===== src/rtl/mem_dbus_stage_pkg.sv =====
// Shared definitions for the MiniMIPS32 memory-access stage: aluop codes,
// exception codes, data-bus size encodings, FSM states and op decoding.
package mem_dbus_stage_pkg;

  localparam logic [7:0] ALUOP_LB  = 8'h90;
  localparam logic [7:0] ALUOP_LBU = 8'h91;
  localparam logic [7:0] ALUOP_LH  = 8'h92;
  localparam logic [7:0] ALUOP_LHU = 8'h93;
  localparam logic [7:0] ALUOP_LW  = 8'h94;
  localparam logic [7:0] ALUOP_SB  = 8'h98;
  localparam logic [7:0] ALUOP_SH  = 8'h99;
  localparam logic [7:0] ALUOP_SW  = 8'h9A;

  localparam logic [4:0] EXC_NONE = 5'h10;
  localparam logic [4:0] EXC_ADEL = 5'h04;
  localparam logic [4:0] EXC_ADES = 5'h05;

  typedef logic [1:0] dsize_t;
  localparam dsize_t SIZE_BYTE = 2'd0;
  localparam dsize_t SIZE_HALF = 2'd1;
  localparam dsize_t SIZE_WORD = 2'd2;

  typedef enum logic [2:0] {
    ST_IDLE  = 3'd0,
    ST_REQ   = 3'd1,
    ST_WAIT  = 3'd2,
    ST_DONE  = 3'd3,
    ST_DRAIN = 3'd4
  } dbus_state_e;

  typedef struct packed {
    logic   is_load;
    logic   is_store;
    logic   is_unsigned;
    dsize_t size;
  } op_dec_t;

  function automatic op_dec_t decode_aluop(input logic [7:0] op);
    op_dec_t d;
    d = '0;
    case (op)
      ALUOP_LB, ALUOP_LBU: begin
        d.is_load     = 1'b1;
        d.is_unsigned = (op == ALUOP_LBU);
        d.size        = SIZE_BYTE;
      end
      ALUOP_LH, ALUOP_LHU: begin
        d.is_load     = 1'b1;
        d.is_unsigned = (op == ALUOP_LHU);
        d.size        = SIZE_HALF;
      end
      ALUOP_LW: begin
        d.is_load = 1'b1;
        d.size    = SIZE_WORD;
      end
      ALUOP_SB: begin
        d.is_store = 1'b1;
        d.size     = SIZE_BYTE;
      end
      ALUOP_SH: begin
        d.is_store = 1'b1;
        d.size     = SIZE_HALF;
      end
      ALUOP_SW: begin
        d.is_store = 1'b1;
        d.size     = SIZE_WORD;
      end
      default: d = '0;
    endcase
    return d;
  endfunction

  function automatic logic addr_misaligned(input dsize_t size, input logic [1:0] lo);
    case (size)
      SIZE_HALF: return lo[0];
      SIZE_WORD: return (lo != 2'b00);
      default:   return 1'b0;
    endcase
  endfunction

  // Replicate the store value across every lane so the slave can pick by address.
  function automatic logic [31:0] store_lanes(input dsize_t size, input logic [31:0] din);
    case (size)
      SIZE_BYTE: return {4{din[7:0]}};
      SIZE_HALF: return {2{din[15:0]}};
      default:   return din;
    endcase
  endfunction

endpackage


===== src/rtl/mem_dbus_stage_if.sv =====
// SRAM-like data bus between the memory-access stage (master) and the
// data memory / bridge (slave).
interface mem_dbus_stage_if
  import mem_dbus_stage_pkg::*;
#(
  parameter int ADDR_W = 32,
  parameter int DATA_W = 32
) ();

  logic              data_req;
  logic              data_wr;
  dsize_t            data_size;
  logic [ADDR_W-1:0] data_addr;
  logic [DATA_W-1:0] data_wdata;
  logic              data_addr_ok;
  logic              data_data_ok;
  logic [DATA_W-1:0] data_rdata;

  modport master (
    output data_req, data_wr, data_size, data_addr, data_wdata,
    input  data_addr_ok, data_data_ok, data_rdata
  );

  modport slave (
    input  data_req, data_wr, data_size, data_addr, data_wdata,
    output data_addr_ok, data_data_ok, data_rdata
  );

endinterface


===== src/rtl/mem_dbus_stage_load_align_ext.sv =====
// Selects the addressed byte/half of a loaded word and sign- or zero-extends it.
module load_align_ext
  import mem_dbus_stage_pkg::*;
#(
  parameter int DATA_W = 32
) (
  input  logic [DATA_W-1:0] i_word,
  input  logic [1:0]        i_addr_lo,
  input  dsize_t            i_size,
  input  logic              i_unsigned,
  output logic [DATA_W-1:0] o_data
);

  logic signed [7:0]  w_byte;
  logic signed [15:0] w_half;

  always_comb begin
    case (i_addr_lo)
      2'd0:    w_byte = i_word[7:0];
      2'd1:    w_byte = i_word[15:8];
      2'd2:    w_byte = i_word[23:16];
      default: w_byte = i_word[31:24];
    endcase
    w_half = i_addr_lo[1] ? i_word[31:16] : i_word[15:0];

    case (i_size)
      SIZE_BYTE: o_data = i_unsigned ? {{(DATA_W-8){1'b0}}, w_byte}
                                     : {{(DATA_W-8){w_byte[7]}}, w_byte};
      SIZE_HALF: o_data = i_unsigned ? {{(DATA_W-16){1'b0}}, w_half}
                                     : {{(DATA_W-16){w_half[15]}}, w_half};
      default:   o_data = i_word;
    endcase
  end

endmodule


===== src/rtl/mem_dbus_stage.sv =====
// MiniMIPS32 memory-access stage: runs loads/stores over the SRAM-like data bus,
// checks alignment, and feeds the MEM/WB register.
module mem_dbus_stage
  import mem_dbus_stage_pkg::*;
#(
  parameter int ADDR_W = 32,
  parameter int DATA_W = 32
) (
  input  logic        cpu_clk_50M,
  input  logic        cpu_rst,
  input  logic [7:0]  mem_aluop,
  input  logic [4:0]  mem_wa,
  input  logic        mem_wreg,
  input  logic [31:0] mem_wd,
  input  logic        mem_mreg,
  input  logic [31:0] mem_din,
  input  logic [4:0]  mem_exccode,
  input  logic        flush,
  input  logic        stall_hold,
  mem_dbus_stage_if.master dbus,
  output logic        stallreq_mem,
  output logic [4:0]  wb_wa,
  output logic        wb_wreg,
  output logic [31:0] wb_wd,
  output logic [4:0]  wb_exccode,
  output logic [31:0] wb_badvaddr
);

  op_dec_t           w_dec;
  logic              w_memop;
  logic              w_misalign;
  logic              w_access;
  logic [DATA_W-1:0] w_wdata;
  logic [DATA_W-1:0] w_load_data;
  logic              w_in_req;

  dbus_state_e       r_state;
  logic [DATA_W-1:0] r_rdata_q;
  logic              r_flush_seen;
  logic [ADDR_W-1:0] r_req_addr;
  dsize_t            r_req_size;
  logic [DATA_W-1:0] r_req_wdata;
  logic              r_req_wr;

  always_comb begin
    w_dec      = decode_aluop(mem_aluop);
    w_memop    = w_dec.is_load | w_dec.is_store;
    w_misalign = w_memop & addr_misaligned(w_dec.size, mem_wd[1:0]);
    w_access   = w_memop & (mem_exccode == EXC_NONE) & ~w_misalign & ~flush;
    w_wdata    = store_lanes(w_dec.size, mem_din);
    w_in_req   = (r_state == ST_REQ);
  end

  load_align_ext #(
    .DATA_W(DATA_W)
  ) u_load_align_ext (
    .i_word    (r_rdata_q),
    .i_addr_lo (mem_wd[1:0]),
    .i_size    (w_dec.size),
    .i_unsigned(w_dec.is_unsigned),
    .o_data    (w_load_data)
  );

  // Request fields are captured at issue so a flush that clears EXE/MEM
  // cannot disturb a request the slave has not yet accepted.
  always_ff @(posedge cpu_clk_50M or posedge cpu_rst) begin
    if (cpu_rst) begin
      r_state      <= ST_IDLE;
      r_rdata_q    <= '0;
      r_flush_seen <= 1'b0;
      r_req_addr   <= '0;
      r_req_size   <= SIZE_BYTE;
      r_req_wdata  <= '0;
      r_req_wr     <= 1'b0;
    end else begin
      case (r_state)
        ST_IDLE: begin
          if (w_access) begin
            r_req_addr   <= mem_wd[ADDR_W-1:0];
            r_req_size   <= w_dec.size;
            r_req_wdata  <= w_wdata;
            r_req_wr     <= w_dec.is_store;
            r_flush_seen <= 1'b0;
            r_state      <= dbus.data_addr_ok ? ST_WAIT : ST_REQ;
          end
        end
        ST_REQ: begin
          if (dbus.data_addr_ok) begin
            r_state      <= (r_flush_seen | flush) ? ST_DRAIN : ST_WAIT;
            r_flush_seen <= 1'b0;
          end else if (flush) begin
            r_flush_seen <= 1'b1;
          end
        end
        ST_WAIT: begin
          if (dbus.data_data_ok) begin
            if (flush) begin
              r_state <= ST_IDLE;
            end else begin
              r_state   <= ST_DONE;
              r_rdata_q <= dbus.data_rdata;
            end
          end else if (flush) begin
            r_state <= ST_DRAIN;
          end
        end
        ST_DONE: begin
          if (!stall_hold || flush) r_state <= ST_IDLE;
        end
        ST_DRAIN: begin
          if (dbus.data_data_ok) r_state <= ST_IDLE;
        end
        default: r_state <= ST_IDLE;
      endcase
    end
  end

  // Outputs are forced to their idle values while reset is held.
  always_comb begin
    dbus.data_req   = 1'b0;
    dbus.data_wr    = 1'b0;
    dbus.data_size  = SIZE_BYTE;
    dbus.data_addr  = '0;
    dbus.data_wdata = '0;
    stallreq_mem    = 1'b0;
    wb_wa           = '0;
    wb_wreg         = 1'b0;
    wb_wd           = '0;
    wb_exccode      = EXC_NONE;
    wb_badvaddr     = '0;
    if (!cpu_rst) begin
      dbus.data_req   = ((r_state == ST_IDLE) & w_access) | w_in_req;
      dbus.data_wr    = w_in_req ? r_req_wr    : w_dec.is_store;
      dbus.data_size  = w_in_req ? r_req_size  : w_dec.size;
      dbus.data_addr  = w_in_req ? r_req_addr  : mem_wd[ADDR_W-1:0];
      dbus.data_wdata = w_in_req ? r_req_wdata : w_wdata;

      stallreq_mem = ((r_state == ST_IDLE) & w_access) | w_in_req |
                     (r_state == ST_WAIT) | ((r_state == ST_DRAIN) & w_access);

      wb_wa       = mem_wa;
      wb_wreg     = mem_wreg & ~w_misalign & ~flush;
      wb_wd       = mem_mreg ? w_load_data : mem_wd;
      wb_exccode  = w_misalign ? (w_dec.is_load ? EXC_ADEL : EXC_ADES) : mem_exccode;
      wb_badvaddr = w_misalign ? mem_wd : 32'h0;
    end
  end

endmodule


===== src/flat_wrapper.sv =====
// flat-port wrapper written by rule: the top's interface ports become plain ports
module mem_dbus_stage_flat import mem_dbus_stage_pkg::*;
#(
  parameter int ADDR_W = 32,
  parameter int DATA_W = 32
)
  (cpu_clk_50M, cpu_rst, mem_aluop, mem_wa, mem_wreg, mem_wd, mem_mreg, mem_din, mem_exccode, flush, stall_hold, stallreq_mem, wb_wa, wb_wreg, wb_wd, wb_exccode, wb_badvaddr, dbus_data_req, dbus_data_wr, dbus_data_size, dbus_data_addr, dbus_data_wdata, dbus_data_addr_ok, dbus_data_data_ok, dbus_data_rdata);
  mem_dbus_stage_if #(.ADDR_W(ADDR_W), .DATA_W(DATA_W)) dbus_i ();
  input  logic cpu_clk_50M;
  input  logic cpu_rst;
  input  logic [7:0] mem_aluop;
  input  logic [4:0] mem_wa;
  input  logic mem_wreg;
  input  logic [31:0] mem_wd;
  input  logic mem_mreg;
  input  logic [31:0] mem_din;
  input  logic [4:0] mem_exccode;
  input  logic flush;
  input  logic stall_hold;
  output logic stallreq_mem;
  output logic [4:0] wb_wa;
  output logic wb_wreg;
  output logic [31:0] wb_wd;
  output logic [4:0] wb_exccode;
  output logic [31:0] wb_badvaddr;
  output wire logic [$bits(dbus_i.data_req)-1:0] dbus_data_req;
  output wire logic [$bits(dbus_i.data_wr)-1:0] dbus_data_wr;
  output wire logic [$bits(dbus_i.data_size)-1:0] dbus_data_size;
  output wire logic [$bits(dbus_i.data_addr)-1:0] dbus_data_addr;
  output wire logic [$bits(dbus_i.data_wdata)-1:0] dbus_data_wdata;
  input wire logic [$bits(dbus_i.data_addr_ok)-1:0] dbus_data_addr_ok;
  input wire logic [$bits(dbus_i.data_data_ok)-1:0] dbus_data_data_ok;
  input wire logic [$bits(dbus_i.data_rdata)-1:0] dbus_data_rdata;
  assign dbus_data_req = dbus_i.data_req;
  assign dbus_data_wr = dbus_i.data_wr;
  assign dbus_data_size = dbus_i.data_size;
  assign dbus_data_addr = dbus_i.data_addr;
  assign dbus_data_wdata = dbus_i.data_wdata;
  assign dbus_i.data_addr_ok = dbus_data_addr_ok;
  assign dbus_i.data_data_ok = dbus_data_data_ok;
  assign dbus_i.data_rdata = dbus_data_rdata;
  mem_dbus_stage #(.ADDR_W(ADDR_W), .DATA_W(DATA_W)) u_core (.cpu_clk_50M(cpu_clk_50M), .cpu_rst(cpu_rst), .mem_aluop(mem_aluop), .mem_wa(mem_wa), .mem_wreg(mem_wreg), .mem_wd(mem_wd), .mem_mreg(mem_mreg), .mem_din(mem_din), .mem_exccode(mem_exccode), .flush(flush), .stall_hold(stall_hold), .dbus(dbus_i), .stallreq_mem(stallreq_mem), .wb_wa(wb_wa), .wb_wreg(wb_wreg), .wb_wd(wb_wd), .wb_exccode(wb_exccode), .wb_badvaddr(wb_badvaddr));
endmodule

===== config.mk =====
export PLATFORM = ihp-sg13g2
export DESIGN_NAME = mem_dbus_stage_flat
export DESIGN_NICKNAME = d
export VERILOG_FILES = /design/src/rtl/mem_dbus_stage_pkg.sv /design/src/rtl/mem_dbus_stage_if.sv /design/src/rtl/mem_dbus_stage_load_align_ext.sv /design/src/rtl/mem_dbus_stage.sv /design/src/flat_wrapper.sv
export SDC_FILE = /design/constraint.sdc
export NUM_CORES = 1
export LEC_CHECK = 0
export BUFFER_PORTS_ARGS = -buffer_cell sg13g2_buf_2
export CAP_MARGIN = 40
export CELL_PAD_IN_SITES_DETAIL_PLACEMENT = 1
export CELL_PAD_IN_SITES_GLOBAL_PLACEMENT = 2
export CORE_MARGIN = 20
export CORE_UTILIZATION = 34
export CTS_BUF_LIST = sg13g2_buf_8 sg13g2_buf_16
export CTS_CLUSTER_DIAMETER = 80
export DETAILED_ROUTE_END_ITERATION = 6
export MAX_ROUTING_LAYER = Metal4
export PLACE_DENSITY = 0.94
export SLEW_MARGIN = 30
export SYNTH_ARGS = -nofsm -noshare
export SYNTH_HDL_FRONTEND = slang
export SYNTH_SLANG_ARGS = --single-unit

===== constraint.sdc =====
create_clock -name cpu_clk_50M -period 6 [get_ports cpu_clk_50M]
set_input_delay 0.6 -clock cpu_clk_50M [delete_from_list [all_inputs] [get_ports cpu_clk_50M]]
set_output_delay 0.6 -clock cpu_clk_50M [all_outputs]
set_load 0.03 [all_outputs]

**Word level (Yosys, flattened, before mapping)**

Cells that the tools add are included.

- Input bits: 122
- Output and inout bits: 144
- Register bits: 103

- Equal/unequal tests: 23
- Mux-type cells: 44
- Reductions and logical operators: 17
- Bitwise logic cells: 15

Operators by type and width:

| operator | count |
|---|---|
| $mux 32 | 10 |
| $pmux 32 s2 | 2 |
| $eq 8x8->1 const B | 8 |
| $pmux 8 s3 | 1 |
| $mux 3 | 7 |
| $mux 16 | 1 |
| $mux 5 | 3 |
| $pmux 3 s5 | 1 |
| $mux 1 | 11 |
| $and 1x1->1 | 8 |
| $mux 2 | 4 |
| $eq 3x2->1 const B | 2 |
| $ne 3x3->1 const B | 2 |
| $pmux 1 s2 | 3 |
| $reduce_and 3->1 | 2 |
| $reduce_or 2->1 | 3 |
| $reduce_or 3->1 | 2 |
| $eq 5x5->1 const B | 1 |
| $or 1x1->1 | 5 |
| $reduce_and 5->1 | 1 |
| $reduce_or 5->1 | 1 |
| $eq 2x1->1 const B | 2 |
| $eq 2x2->1 const B | 2 |
| $logic_not 2->1 | 2 |
| 11 further kinds | 15 |

**Depth between registers and ports, before layout**

Gate-level depths: netlist of the first run.

- Depth in word-level cells: 14
- Depth in mapped cells: 10
- Mapped depth without buffers: 6

**Hierarchy**

From an unflattened synthesis of the first run, not the netlist that was laid out.

- Cells, all modules: 944
- Area, all modules: 14006.4 um2

By module, submodules not included:

| module | cells each | area an instance (um2) | sequential area each (um2) | instances |
|---|---|---|---|---|
| mem_dbus_stage | 819 | 12722.5 | 5045.8 | 1 |
| load_align_ext | 125 | 1284.0 | 0.0 | 1 |

**Worst setup path after synthesis of the first run**

No wires, ideal clock.

- Path kind: input -> output
- Start: input port cpu_rst
- End: output port wb_badvaddr[0]
- Buffers on the path: 2
- Cell stages on the path: 4
- Setup slack: 2538 ps
- Arrival time: 2862 ps
- Cells stage by stage: buf_8 > inv_1 > buf_1 > and3_1

- Word-level cells in the longest chain between the ends: 1

Ends and longest elaborated chain:

| what | line | source |
|---|---|---|
| from (decl) | flat_wrapper.sv:10 | `input logic cpu_rst;` |
| $mux 32 | mem_dbus_stage.sv:131 | `if (!cpu_rst) begin` |
| to (decl) | flat_wrapper.sv:25 | `output logic [31:0] wb_badvaddr;` |

Every way passes these cells.

**Worst setup path after layout of the first run**

- Start: input port mem_aluop[3]
- End: output port wb_badvaddr[25]

- Word-level cells in the longest chain between the ends: 8
- Elaborated cells on any way between the ends: 22
- Classes of those cells: 10 x eq/ne; 6 x mux; 2 x bitwise; 4 x reduce/logical

Ends and longest elaborated chain:

| what | line | source |
|---|---|---|
| from (decl) | flat_wrapper.sv:11 | `input logic [7:0] mem_aluop;` |
| $eq 8x8->1 | mem_dbus_stage_pkg.sv:41 | `case (op)` |
| $reduce_or 3->1 (no line) or $reduce_or 2->1 (tied branches) | - |  |
| $pmux 2 s2 | mem_dbus_stage_pkg.sv:41 |  |
| $eq 2x2->1 or $eq 2x1->1 (tied branches) | mem_dbus_stage_pkg.sv:74 | `case (size)` |
| $pmux 1 s2 | mem_dbus_stage_pkg.sv:74 |  |
| $and 1x1->1 * | mem_dbus_stage.sv:48 | `w_misalign = w_memop & addr_misaligned(w_dec.size, mem_wd[1:0]);` |
| $mux 32 * | mem_dbus_stage.sv:145 | `wb_badvaddr = w_misalign ? mem_wd : 32'h0;` |
| $mux 32 * | mem_dbus_stage.sv:131 |  |

Mark *: on every way between the ends. The rest lies on a longest branch, timed or not.

==> results.py, run 1 <==
metrics = {
    "run_status": {
        "outcome": "finished, violations left",
        "violations_in_the_final_reports": "fanout limit",
    },
    "drt": {
        "remaining_drc_errors": 0,
        "route.vias.total": 7064,
        "dr.first_iter.drc_count": 359,
        "totalWireLength_um": 38900,
        "ant_nets": 0,
        "wirelength_metal2_um": 19800,
        "detailroute.wirelength.metal4_um": 734,
        "routedWlPerCell_um": 33.5,
        "maxUsedRoutingLayer": "Metal4",
        "metal3_length_um": 18300,
        "drt-vias-per-instance": 6.08,
        "first_drt_pass_iteration_count": 4,
    },
    "clock_network": {
        "path_clk_slew_ps": 30,
        "cts_made_buffers": 17,
        "clock_path_buffers": 2,
        "ctsRootBufferMaster": "buf_8",
        "cts_hold_buf": 0,
        "post_cts_resize_count": 0,
        "worst_skew_pair.late_latency_ps": 300,
        "ctsHtreeMaxLevel": 4,
        "postCtsSetupRepairBufs": 0,
        "clock_tree_from_tritoncts": "built",
        "cts.sink_count": 103,
    },
    "synthesis": {
        "synth_cells": 840,
        "yosys_register_bits": 103,
        "ys_top_cells_by_count": "150 x nand2_1, 116 x a21oi_1, 116 x o21ai_1, 103 x dfrbpq_1, 87 x mux2_1",
        "area_fraction_of_the_dominant_cell_type_after_synthesis": 0.404,
        "yosys.area.top_type": "dfrbpq_1",
        "syn-num-nets": 962,
        "synthesis.area_per_instance_um2": 14.9,
        "yosysMostFrequentCell": "nand2_1",
        "synth.yosys.seq_area_share": 0.404,
        "ys_dominant_reg_cell": "dfrbpq_1",
        "yosys-top-cells-area": "dfrbpq_1 40%, mux2_1 13%, nand2_1 8.7%",
        "synth.distinct_cells": 35,
        "synth_area_um2": 12500,
        "yosys_warnings": 1,
    },
    "layout": {
        "final-seq-area_um2": 5050,
        "area_taken_by_multi_input_logic_gates_um2": 6370,
        "drive_above_1_share": 0.252,
        "postLayoutCellArea_um2": 15500,
        "final_core_util": 0.429,
        "antennaDiodeCount": 0,
        "final_net_count": 1276,
        "fill_cells": 2652,
        "layout-area-overhead-vs-synth_pct": 24.3,
    },
    "power_and_ir_drop": {
        "power_leakage_uw": 1.27,
        "power_density_nw_per_um2": 150,
        "ir_worst_vdd_uv": 3680,
    },
    "setup_path": {
        "timing.critical_path.fanout_max": 8,
        "critical-path-top-delay-family": "buffers and inverters",
        "timing.setup.critical_path_class": "input port to output pin",
        "critical_path.max_stage_delay_ps": 190,
        "timing.critical_path.mode_cell": "buf_1",
        "worst-endpoint-required_ps": 5400,
        "worst_setup_path_start_kind": "input port",
        "timing.critical_path.arrival_ps": 2410,
        "critical_path.n_buffers_inverters": 6,
        "setup.worst_path.end_class": "output pin",
        "timing.critical_path.cells": "buf_2 > buf_1 > nand3b_1 > a21oi_2 > and2_2 > o21ai_1 > nor2_2 > buf_1 > buf_1 > buf_1 > and2_1 > buf_2",
        "critical-path-slowest-cell": "nand3b_1",
    },
    "die": {
        "initial_utilization": 0.345,
        "fp.dieArea_um2": 53700,
        "fp.coreArea_um2": 36200,
        "die_h_um": 232,
        "die_width_um": 232,
        "tapcell_count": 0,
        "rows": 50,
        "top_level_ports": 266,
    },
    "sta": {
        "fanout_violations": 1,
        "final.period_utilization": 0.502,
        "finalSetupViolations": 0,
        "max_freq_mhz": 332,
        "timing.final.max_slew_violations": 0,
        "tns_ps": 0,
        "finalHoldViolCount": 0,
        "final.hold.worst_slack_ps": 285,
        "rsz0062_at_grt": "no",
        "transition_time_at_the_pin_with_the_least_slew_margin_ps": 450,
        "final.setup_skew_ps": 8.79,
        "finalWorstSetupSlack_ps": 2990,
        "final_period_minus_worst_setup_slack_ps": 3010,
        "slew_headroom": 0.821,
    },
    "grt": {
        "grt_pass1_wl_um": 57400,
        "gr-usage-all-layers": 0.130,
        "overflow": 0,
        "grt_pass1_vias": 7539,
        "antenna_violations_before_repair": 0,
        "grt_max_degree": 17,
    },
    "placement": {
        "post-dp-hpwl_um": 32500,
        "finalWeightedCongestion": 0.770,
        "io_buffer_count": 265,
        "dp_worst_setup_slack_ps": 2980,
        "post_dp_cell_area_um2": 14700,
    },
    "worst_hold_path": {
        "holdCritPathClass": "flop to flop",
    },
    "run": {
        "drv_cap": 0,
    },
}
[kinds of logic after synthesis]
kind of cell,synth area share
buffers and inverters,0.0864
DFF,0.404
AOI/OAI and AO/OA,0.193
muxes,0.128
and+or+nand+nor,0.188
xor gates and xnor gates,0.00116
[worst register-to-register path, stage by stage, from the launching register on]
cell      delay, ps
dfrbpq_1        230
nor2_1          230
nand2_1         130
or4_2           370
buf_1           180
buf_1           200
buf_1           220
mux2_1          190
[layer usage]
metal | up-vias | global-route usage
Metal5 | - | -
Metal4 | 0 | 0
Metal3 | 120 | 0.156
Metal2 | 3366 | 0.228
Metal1 | 3578 | -
[path summary, 6_finish.rpt]
path                                 startpoint                endpoint  slack (ps)  depth (start not counted)
max in group asynchronous               cpu_rst  u_core.r_req_wdata[26]        4030                          8
min                        u_core.r_req_size[0]    u_core.r_req_size[0]         290                          2
max                                mem_aluop[3]         wb_badvaddr[25]        2990                         12
min reg2reg                u_core.r_req_size[0]    u_core.r_req_size[0]         290                          2
max reg2reg                   u_core.r_state[1]  u_core.r_req_wdata[18]        4120                          7
min in group asynchronous               cpu_rst     u_core.r_rdata_q[7]         650                          2
[state kept, by name, indices dropped and copies added, names as in the netlist]
register,cells
u_core.r_req_wr,1
u_core.r_req_addr,32
u_core.r_state,3
u_core.r_req_size,2
u_core.r_rdata_q,32
u_core.r_req_wdata,32
u_core.r_flush_seen,1
[metrics by stage]
stage / total power, uW / instances
3_5_place_dp: 1730 / 1135
5_1_grt: 2430 / 1161
6_report: 2340 / 1161
2_1_floorplan: 1510 / 840
4_1_cts: 2350 / 1161
3_3_place_gp: 1720 / 1135
[power by group]
| part | internal [uW] | switching (uW) | total [uW] |
|---|---|---|---|
| Clock | 404 | 208 | 613 |
| Combinational | 214 | 351 | 565 |
| Sequential | 1090 | 66.3 | 1160 |
[placed cells by master (no fill, tap or decap), drive strengths merged]
master    n
nand4     1
nor4      2
o21ai   116
dfrbpq  103
a21o      4
or2       2
inv      33
nor2     36
or3       2
xnor2     1
a22oi    12
nand3b    1
nor2b    22
mux2     88
and2     42
and3      2
or4       1
nand2   150
nand3     4
nand2b   12
a221oi    8
nor3     12
a21oi   117
buf     390
[area by class of cell]
type / count / share of cell area
Multi-Input combinational cell: 635 / 0.410
Timing Repair Buffer: 373 / 0.205
Clock inverter: 9 / 0.00315
Inverter: 24 / 0.00841
Clock buffer: 17 / 0.0482
Sequential cell: 103 / 0.325
No activity file was read; power rests on OpenSTA's default activity.
==> inputs of run 2 (changes only) <==
CORE_UTILIZATION = 32   (was 34)
PLACE_DENSITY = 0.9   (was 0.94)
clock period = 2.8 ns   (was 6 ns; I/O delays follow)
==> run 2 against run 1 <==
Net effect: the flow still finishes with violations (fanout limit); largest cell class unchanged; clock-buffer cell count unchanged; flip-flop and latch count stayed put; largest power group unchanged; critical path depth decreased by 1; hold slack lost 140 ps; combinational power increased by 110%; clock power grew 120%.
==> results.py, run 2 (synthesized netlist as in run 1, its figures left out) <==
metrics = {
    "grt": {
        "grt.busiest_layer": "Metal2",
        "overflow": 0,
        "grt_util_metal3": 0.150,
        "grt_max_degree": 17,
        "groute.layer.metal2.usage": 0.218,
        "gr-usage-metal4": 0.00130,
        "gr-usage-all-layers": 0.126,
        "antenna_violations_before_repair": 0,
        "grt_pass1_wl_um": 58100,
        "grt_pass1_vias": 7526,
    },
    "layout": {
        "layout-area-overhead-vs-synth_pct": 24.3,
        "most-common-layout-cells": "266 x buf_2, 150 x nand2_1, 116 x o21ai_1, 116 x a21oi_1, 106 x buf_1",
        "commonest_non_fill_non_tap_cell_in_the_layout": "buf_2",
        "drive_above_1_share": 0.253,
        "final_net_count": 1275,
        "largest_registers": "u_core.r_rdata_q: 32 flops, u_core.r_req_addr: 32 flops, u_core.r_req_wdata: 32 flops",
        "antennaDiodeCount": 0,
    },
    "clock_network": {
        "post_cts_resize_count": 0,
        "clock_tree_from_tritoncts": "built",
        "ctsRootBufferMaster": "buf_8",
        "clock_path_buffers": 2,
        "ctsHtreeMaxLevel": 4,
        "path_clk_slew_ps": 30,
        "cts_hold_buf": 0,
        "cts.sink_count": 103,
        "postCtsSetupRepairBufs": 0,
        "cts_made_buffers": 17,
        "worst_skew_pair.late_latency_ps": 300,
    },
    "setup_path": {
        "timing.setup.critical_path_class": "input port to output pin",
        "worst_setup_path_start_kind": "input port",
        "worst-endpoint-required_ps": 2520,
        "timing.critical_path.arrival_ps": 2040,
        "timing.critical_path.cells": "buf_2 > buf_1 > nor2b_2 > a22oi_1 > a21oi_1 > buf_1 > buf_1 > nor2b_1 > a21oi_1 > a21oi_1 > buf_2",
        "critical-path-slowest-cell": "a21oi_1",
        "timing.critical_path.fanout_max": 8,
        "reg2reg_depth": 7,
        "start_point_of_the_critical_path": "mem_aluop[2]",
        "critical_path.max_stage_delay_ps": 300,
        "timing.reg2reg.setup_slack_ps": 970,
        "cp-endpoint": "dbus_data_wdata[24]",
        "end_of_the_worst_register_to_register_path": "u_core.r_req_addr[8]",
        "setup.worst_path.end_class": "output pin",
        "origin_of_the_critical_flop_to_flop_path": "u_core.r_state[1]",
    },
    "drt": {
        "ant_nets": 0,
        "drt-vias-per-instance": 6.10,
        "remaining_drc_errors": 0,
        "dr.first_iter.drc_count": 446,
        "route.vias.total": 7079,
        "routedWlPerCell_um": 33.9,
        "totalWireLength_um": 39300,
        "first_drt_pass_iteration_count": 4,
    },
    "die": {
        "initial_utilization": 0.329,
        "die_h_um": 238,
        "tapcell_count": 0,
        "top_level_ports": 266,
        "fp.coreArea_um2": 38000,
        "rows": 51,
        "die_width_um": 238,
        "fp.dieArea_um2": 56500,
    },
    "power_and_ir_drop": {
        "power_leakage_uw": 1.39,
        "ir_worst_vdd_uv": 6720,
        "power_density_nw_per_um2": 323,
    },
    "sta": {
        "timing.final.max_slew_violations": 0,
        "final.setup_skew_ps": 7.15,
        "fanout_violations": 1,
        "rsz0062_at_grt": "no",
        "tns_ps": 0,
        "max_freq_mhz": 432,
        "finalWorstSetupSlack_ps": 483,
        "finalSetupViolations": 0,
        "final.period_utilization": 0.827,
        "transition_time_at_the_pin_with_the_least_slew_margin_ps": 567,
        "slew_headroom": 0.774,
        "finalHoldViolCount": 0,
        "final_period_minus_worst_setup_slack_ps": 2320,
    },
    "placement": {
        "dp_worst_setup_slack_ps": 495,
        "io_buffer_count": 265,
        "post-dp-hpwl_um": 32800,
        "finalWeightedCongestion": 0.770,
    },
    "worst_hold_path": {
        "holdCritPathClass": "input port to flop",
    },
    "run": {
        "drv_cap": 0,
    },
    "run_status": {
        "outcome": "finished, violations left",
        "violations_in_the_final_reports": "fanout limit",
    },
}
run 2: cell types whose count changed in the layout (fill, tap and decap cells not counted):
cell	change
buf_2	+1
buf_1	-2
run 2: final cells by class:
| class | count | area [um2] |
|---|---|---|
| inverters | 24 | 131 |
| clock buffers | 17 | 749 |
| repair buffers | 372 | 3180 |
| clock inverters | 9 | 49.0 |
| multi-input cells | 635 | 6370 |
| fillers | 2776 | 22500 |
| flip-flops and latches | 103 | 5050 |
run 2: routing by layer:
metal	routed length, um	up-vias	share of wire
Metal5	0	-	0
Metal2	19800	3395	0.50
Metal3	18600	107	0.47
Metal4	863	0	0.022
Metal1	-	3577	-
run 2: worst min path at each step:
stage	depth (start not counted)	slack, ps	endpoint	start
2_1_floorplan	2	260	u_core.r_req_addr[1]	u_core.r_req_addr[1]
3_3_place_gp	2	270	u_core.r_req_size[0]	u_core.r_req_size[0]
3_5_place_dp	2	280	u_core.r_req_addr[1]	u_core.r_req_addr[1]
4_1_cts	3	120	u_core.r_rdata_q[1]	dbus_data_rdata[1]
5_1_grt	2	120	u_core.r_flush_seen	dbus_data_addr_ok
6_report	3	140	u_core.r_rdata_q[1]	dbus_data_rdata[1]
run 2: report_power, final:
group          switching, uW  internal (uW)
clock                    458            866
combinational            744            460
sequential               141           2340
total                   1340           3670
run 2: metrics by stage:
stage,hold slack (ps),power [uW],cell area (um2),std cells,util
final,141,5010,15500,1160,0.408
after global routing,117,5220,15500,1160,0.408
after CTS,124,5040,15500,1160,0.408
after detailed placement,277,3710,14700,1134,0.387
after global placement,272,3690,14700,1134,0.387
after floorplan,263,3230,12500,840,-
run 2: worst max-delay path, delay by kind of cell:
kind | cells | cell delay, ps
buffers and inverters | 5 | 750
AOI/OAI and AO/OA | 4 | 740
and+or+nand+nor | 2 | 260
==> inputs of run 3 (changes only) <==
ABC_AREA = 1   (was not set)
CORE_UTILIZATION = 31   (was 32)
clock period = 2.38 ns   (was 2.8 ns; I/O delays follow)
==> run 3 against run 2 <==
Net effect: the run still ends with fanout limit unresolved; synthesized area fell by 5.1%; cell count increased by 5.0%; synthesized cell count is 3.3% higher; design area is 1.5% lower; via count up 2.6%; clock power grew 18%; sequential share of layout area up 0.50 points; non-clock buffer count up 24; first-iteration DRC count down 20%; die area shrank 1.7%; largest cell class unchanged; largest power group unchanged.
==> results.py, run 3 <==
metrics = {
    "run_status": {
        "outcome": "finished, violations left",
        "violations_in_the_final_reports": "fanout limit",
    },
    "sta": {
        "final_period_minus_worst_setup_slack_ps": 1980,
        "max_freq_mhz": 505,
        "final.hold.worst_slack_ps": 117,
        "fanout_violations": 1,
        "tns_ps": 0,
        "final.setup_skew_ps": 2.75,
        "rsz0062_at_grt": "no",
        "final.period_utilization": 0.831,
        "finalHoldViolCount": 0,
        "finalSetupViolations": 0,
        "slew_headroom": 0.830,
        "transition_time_at_the_pin_with_the_least_slew_margin_ps": 427,
        "timing.final.max_slew_violations": 0,
    },
    "grt": {
        "overflow": 0,
        "grt_max_degree": 17,
        "gr-usage-all-layers": 0.128,
        "antenna_violations_before_repair": 0,
        "grt_pass1_vias": 7614,
        "grt_pass1_wl_um": 57400,
    },
    "placement": {
        "dp_cells": 1192,
        "io_buffer_count": 265,
        "finalWeightedCongestion": 0.749,
        "post-dp-hpwl_um": 33400,
    },
    "die": {
        "tapcell_count": 0,
        "die_width_um": 236,
        "fp.coreArea_um2": 37700,
        "top_level_ports": 266,
        "fp.dieArea_um2": 55500,
        "rows": 51,
        "die_h_um": 236,
        "initial_utilization": 0.315,
    },
    "setup_path": {
        "critical_path.max_stage_delay_ps": 210,
        "timing.critical_path.fanout_max": 8,
        "worst_setup_path_start_kind": "input port",
        "setup.worst_path.end_class": "output pin",
        "worst-endpoint-required_ps": 2140,
        "critical-path-slowest-cell": "inv_1",
        "critical_path.n_buffers_inverters": 6,
        "timing.critical_path.arrival_ps": 1740,
        "critical-path-top-delay-family": "buffers and inverters",
        "timing.setup.critical_path_class": "input port to output pin",
        "timing.critical_path.mode_cell": "nand2_1",
        "timing.critical_path.cells": "buf_2 > inv_1 > nor2_1 > nand2_1 > nand2_1 > nand2_1 > inv_1 > buf_1 > buf_1 > a21oi_1 > a221oi_1 > buf_2",
    },
    "synthesis": {
        "yosys_warnings": 1,
        "ys_top_cells_by_count": "171 x o21ai_1, 130 x a21oi_1, 113 x nand2_1, 103 x dfrbpq_1, 77 x nor2_1",
        "ys_dominant_reg_cell": "dfrbpq_1",
        "yosysMostFrequentCell": "o21ai_1",
        "yosys-top-cells-area": "dfrbpq_1 43%, o21ai_1 13%, a21oi_1 9.9%",
        "yosys_register_bits": 103,
        "synth_cells": 868,
        "synth.distinct_cells": 27,
        "syn-num-nets": 990,
        "yosys.area.top_type": "dfrbpq_1",
        "synth.yosys.seq_area_share": 0.426,
        "synth_area_um2": 11900,
        "synthesis.area_per_instance_um2": 13.7,
        "area_fraction_of_the_dominant_cell_type_after_synthesis": 0.426,
    },
    "worst_hold_path": {
        "holdCritPathClass": "input port to flop",
    },
    "clock_network": {
        "ctsRootBufferMaster": "buf_8",
        "ctsHtreeMaxLevel": 4,
        "post_cts_resize_count": 0,
        "clock_tree_from_tritoncts": "built",
        "clock_path_buffers": 2,
        "postCtsSetupRepairBufs": 0,
        "path_clk_slew_ps": 30,
        "cts_hold_buf": 0,
        "cts_made_buffers": 17,
        "worst_skew_pair.late_latency_ps": 300,
        "cts.sink_count": 103,
    },
    "layout": {
        "layout-area-overhead-vs-synth_pct": 29.0,
        "fill_cells": 2835,
        "drive_above_1_share": 0.249,
        "commonest_non_fill_non_tap_cell_in_the_layout": "buf_2",
        "final_net_count": 1333,
        "largest_registers": "u_core.r_rdata_q: 32 flops, u_core.r_req_addr: 32 flops, u_core.r_req_wdata: 32 flops",
        "area_taken_by_multi_input_logic_gates_um2": 5640,
        "stdcell_count": 1218,
        "most-common-layout-cells": "273 x buf_2, 171 x o21ai_1, 130 x a21oi_1",
        "final-seq-area_um2": 5050,
        "antennaDiodeCount": 0,
    },
    "drt": {
        "drt-vias-per-instance": 5.96,
        "routedWlPerCell_um": 32.4,
        "route.vias.total": 7262,
        "first_drt_pass_iteration_count": 4,
        "dr.first_iter.drc_count": 357,
        "remaining_drc_errors": 0,
        "ant_nets": 0,
        "totalWireLength_um": 39500,
    },
    "run": {
        "drv_cap": 0,
    },
    "power_and_ir_drop": {
        "power_density_nw_per_um2": 412,
        "ir_worst_vdd_uv": 3560,
        "power_leakage_uw": 1.36,
    },
}
## run 3: cell count changes after synthesis, sizes merged, moves of 11 or more
cell	delta
a21oi	+13
a221oi	+13
and2	-42
inv	+51
mux2	-64
nand2	-34
nand3	+11
nor2	+45
o21ai	+55
## run 3: logic make-up (layout without fill, tap and decap cells)
kind of cell	count (synthesis)	count (layout)	synth area share
AOI/OAI and AO/OA	329	329	0.263
buffers and inverters	147	497	0.0989
DFF	103	103	0.426
muxes	24	24	0.0367
and+or+nand+nor	265	265	0.176
## run 3: where the power goes
group | total, uW | internal [uW] | switching (uW)
clock | 1560 | 1020 | 539
sequential | 2880 | 2740 | 141
combinational | 1860 | 658 | 1200
## run 3: metrics by stage
| step | worst slack, ps | total power, uW | util | instance area (um2) |
|---|---|---|---|---|
| after global routing | 205 | 6590 | 0.406 | 15300 |
| after global placement | 439 | 4740 | 0.385 | 14500 |
| after detailed placement | 368 | 4770 | 0.385 | 14500 |
| after floorplan | 568 | 4030 | - | 11900 |
| after CTS | 368 | 6350 | 0.406 | 15300 |
| final | 402 | 6290 | 0.406 | 15300 |
## run 3: cell type report
class	instances	area share
multi-input combinational	618	0.369
sequential	103	0.330
timing repair buffer	396	0.222
clock buffer	17	0.0490
inverter	75	0.0273
clock inverter	9	0.00320
## run 3: tightest hold or removal path, cell delays in order
cell and delay, ps:
buf_2 50, nor2_1 30, a21oi_1 30
## run 3: per-layer routing
layer   global-route usage  wire length, um  part of all wire  vias up
Metal1                   -                -                 -     3724
Metal4                   0              695             0.018        0
Metal2               0.222            20200              0.51     3431
Metal3               0.155            18600              0.47      107
Metal5                   -                0                 0        -
## run 3: path summary, 6_finish.rpt
kind	cells after the start	start	slack [ps]	to
worst max-delay path	12	mem_aluop[3]	400	wb_wd[24]
worst min-delay path	3	dbus_data_rdata[14]	120	u_core.r_rdata_q[14]
worst min register to register	2	u_core.r_flush_seen	290	u_core.r_flush_seen
min in group asynchronous	2	cpu_rst	360	u_core.r_req_wdata[10]
worst max register to register	6	u_core.r_state[1]	800	u_core.r_rdata_q[15]
max in group asynchronous	5	cpu_rst	1330	u_core.r_rdata_q[21]
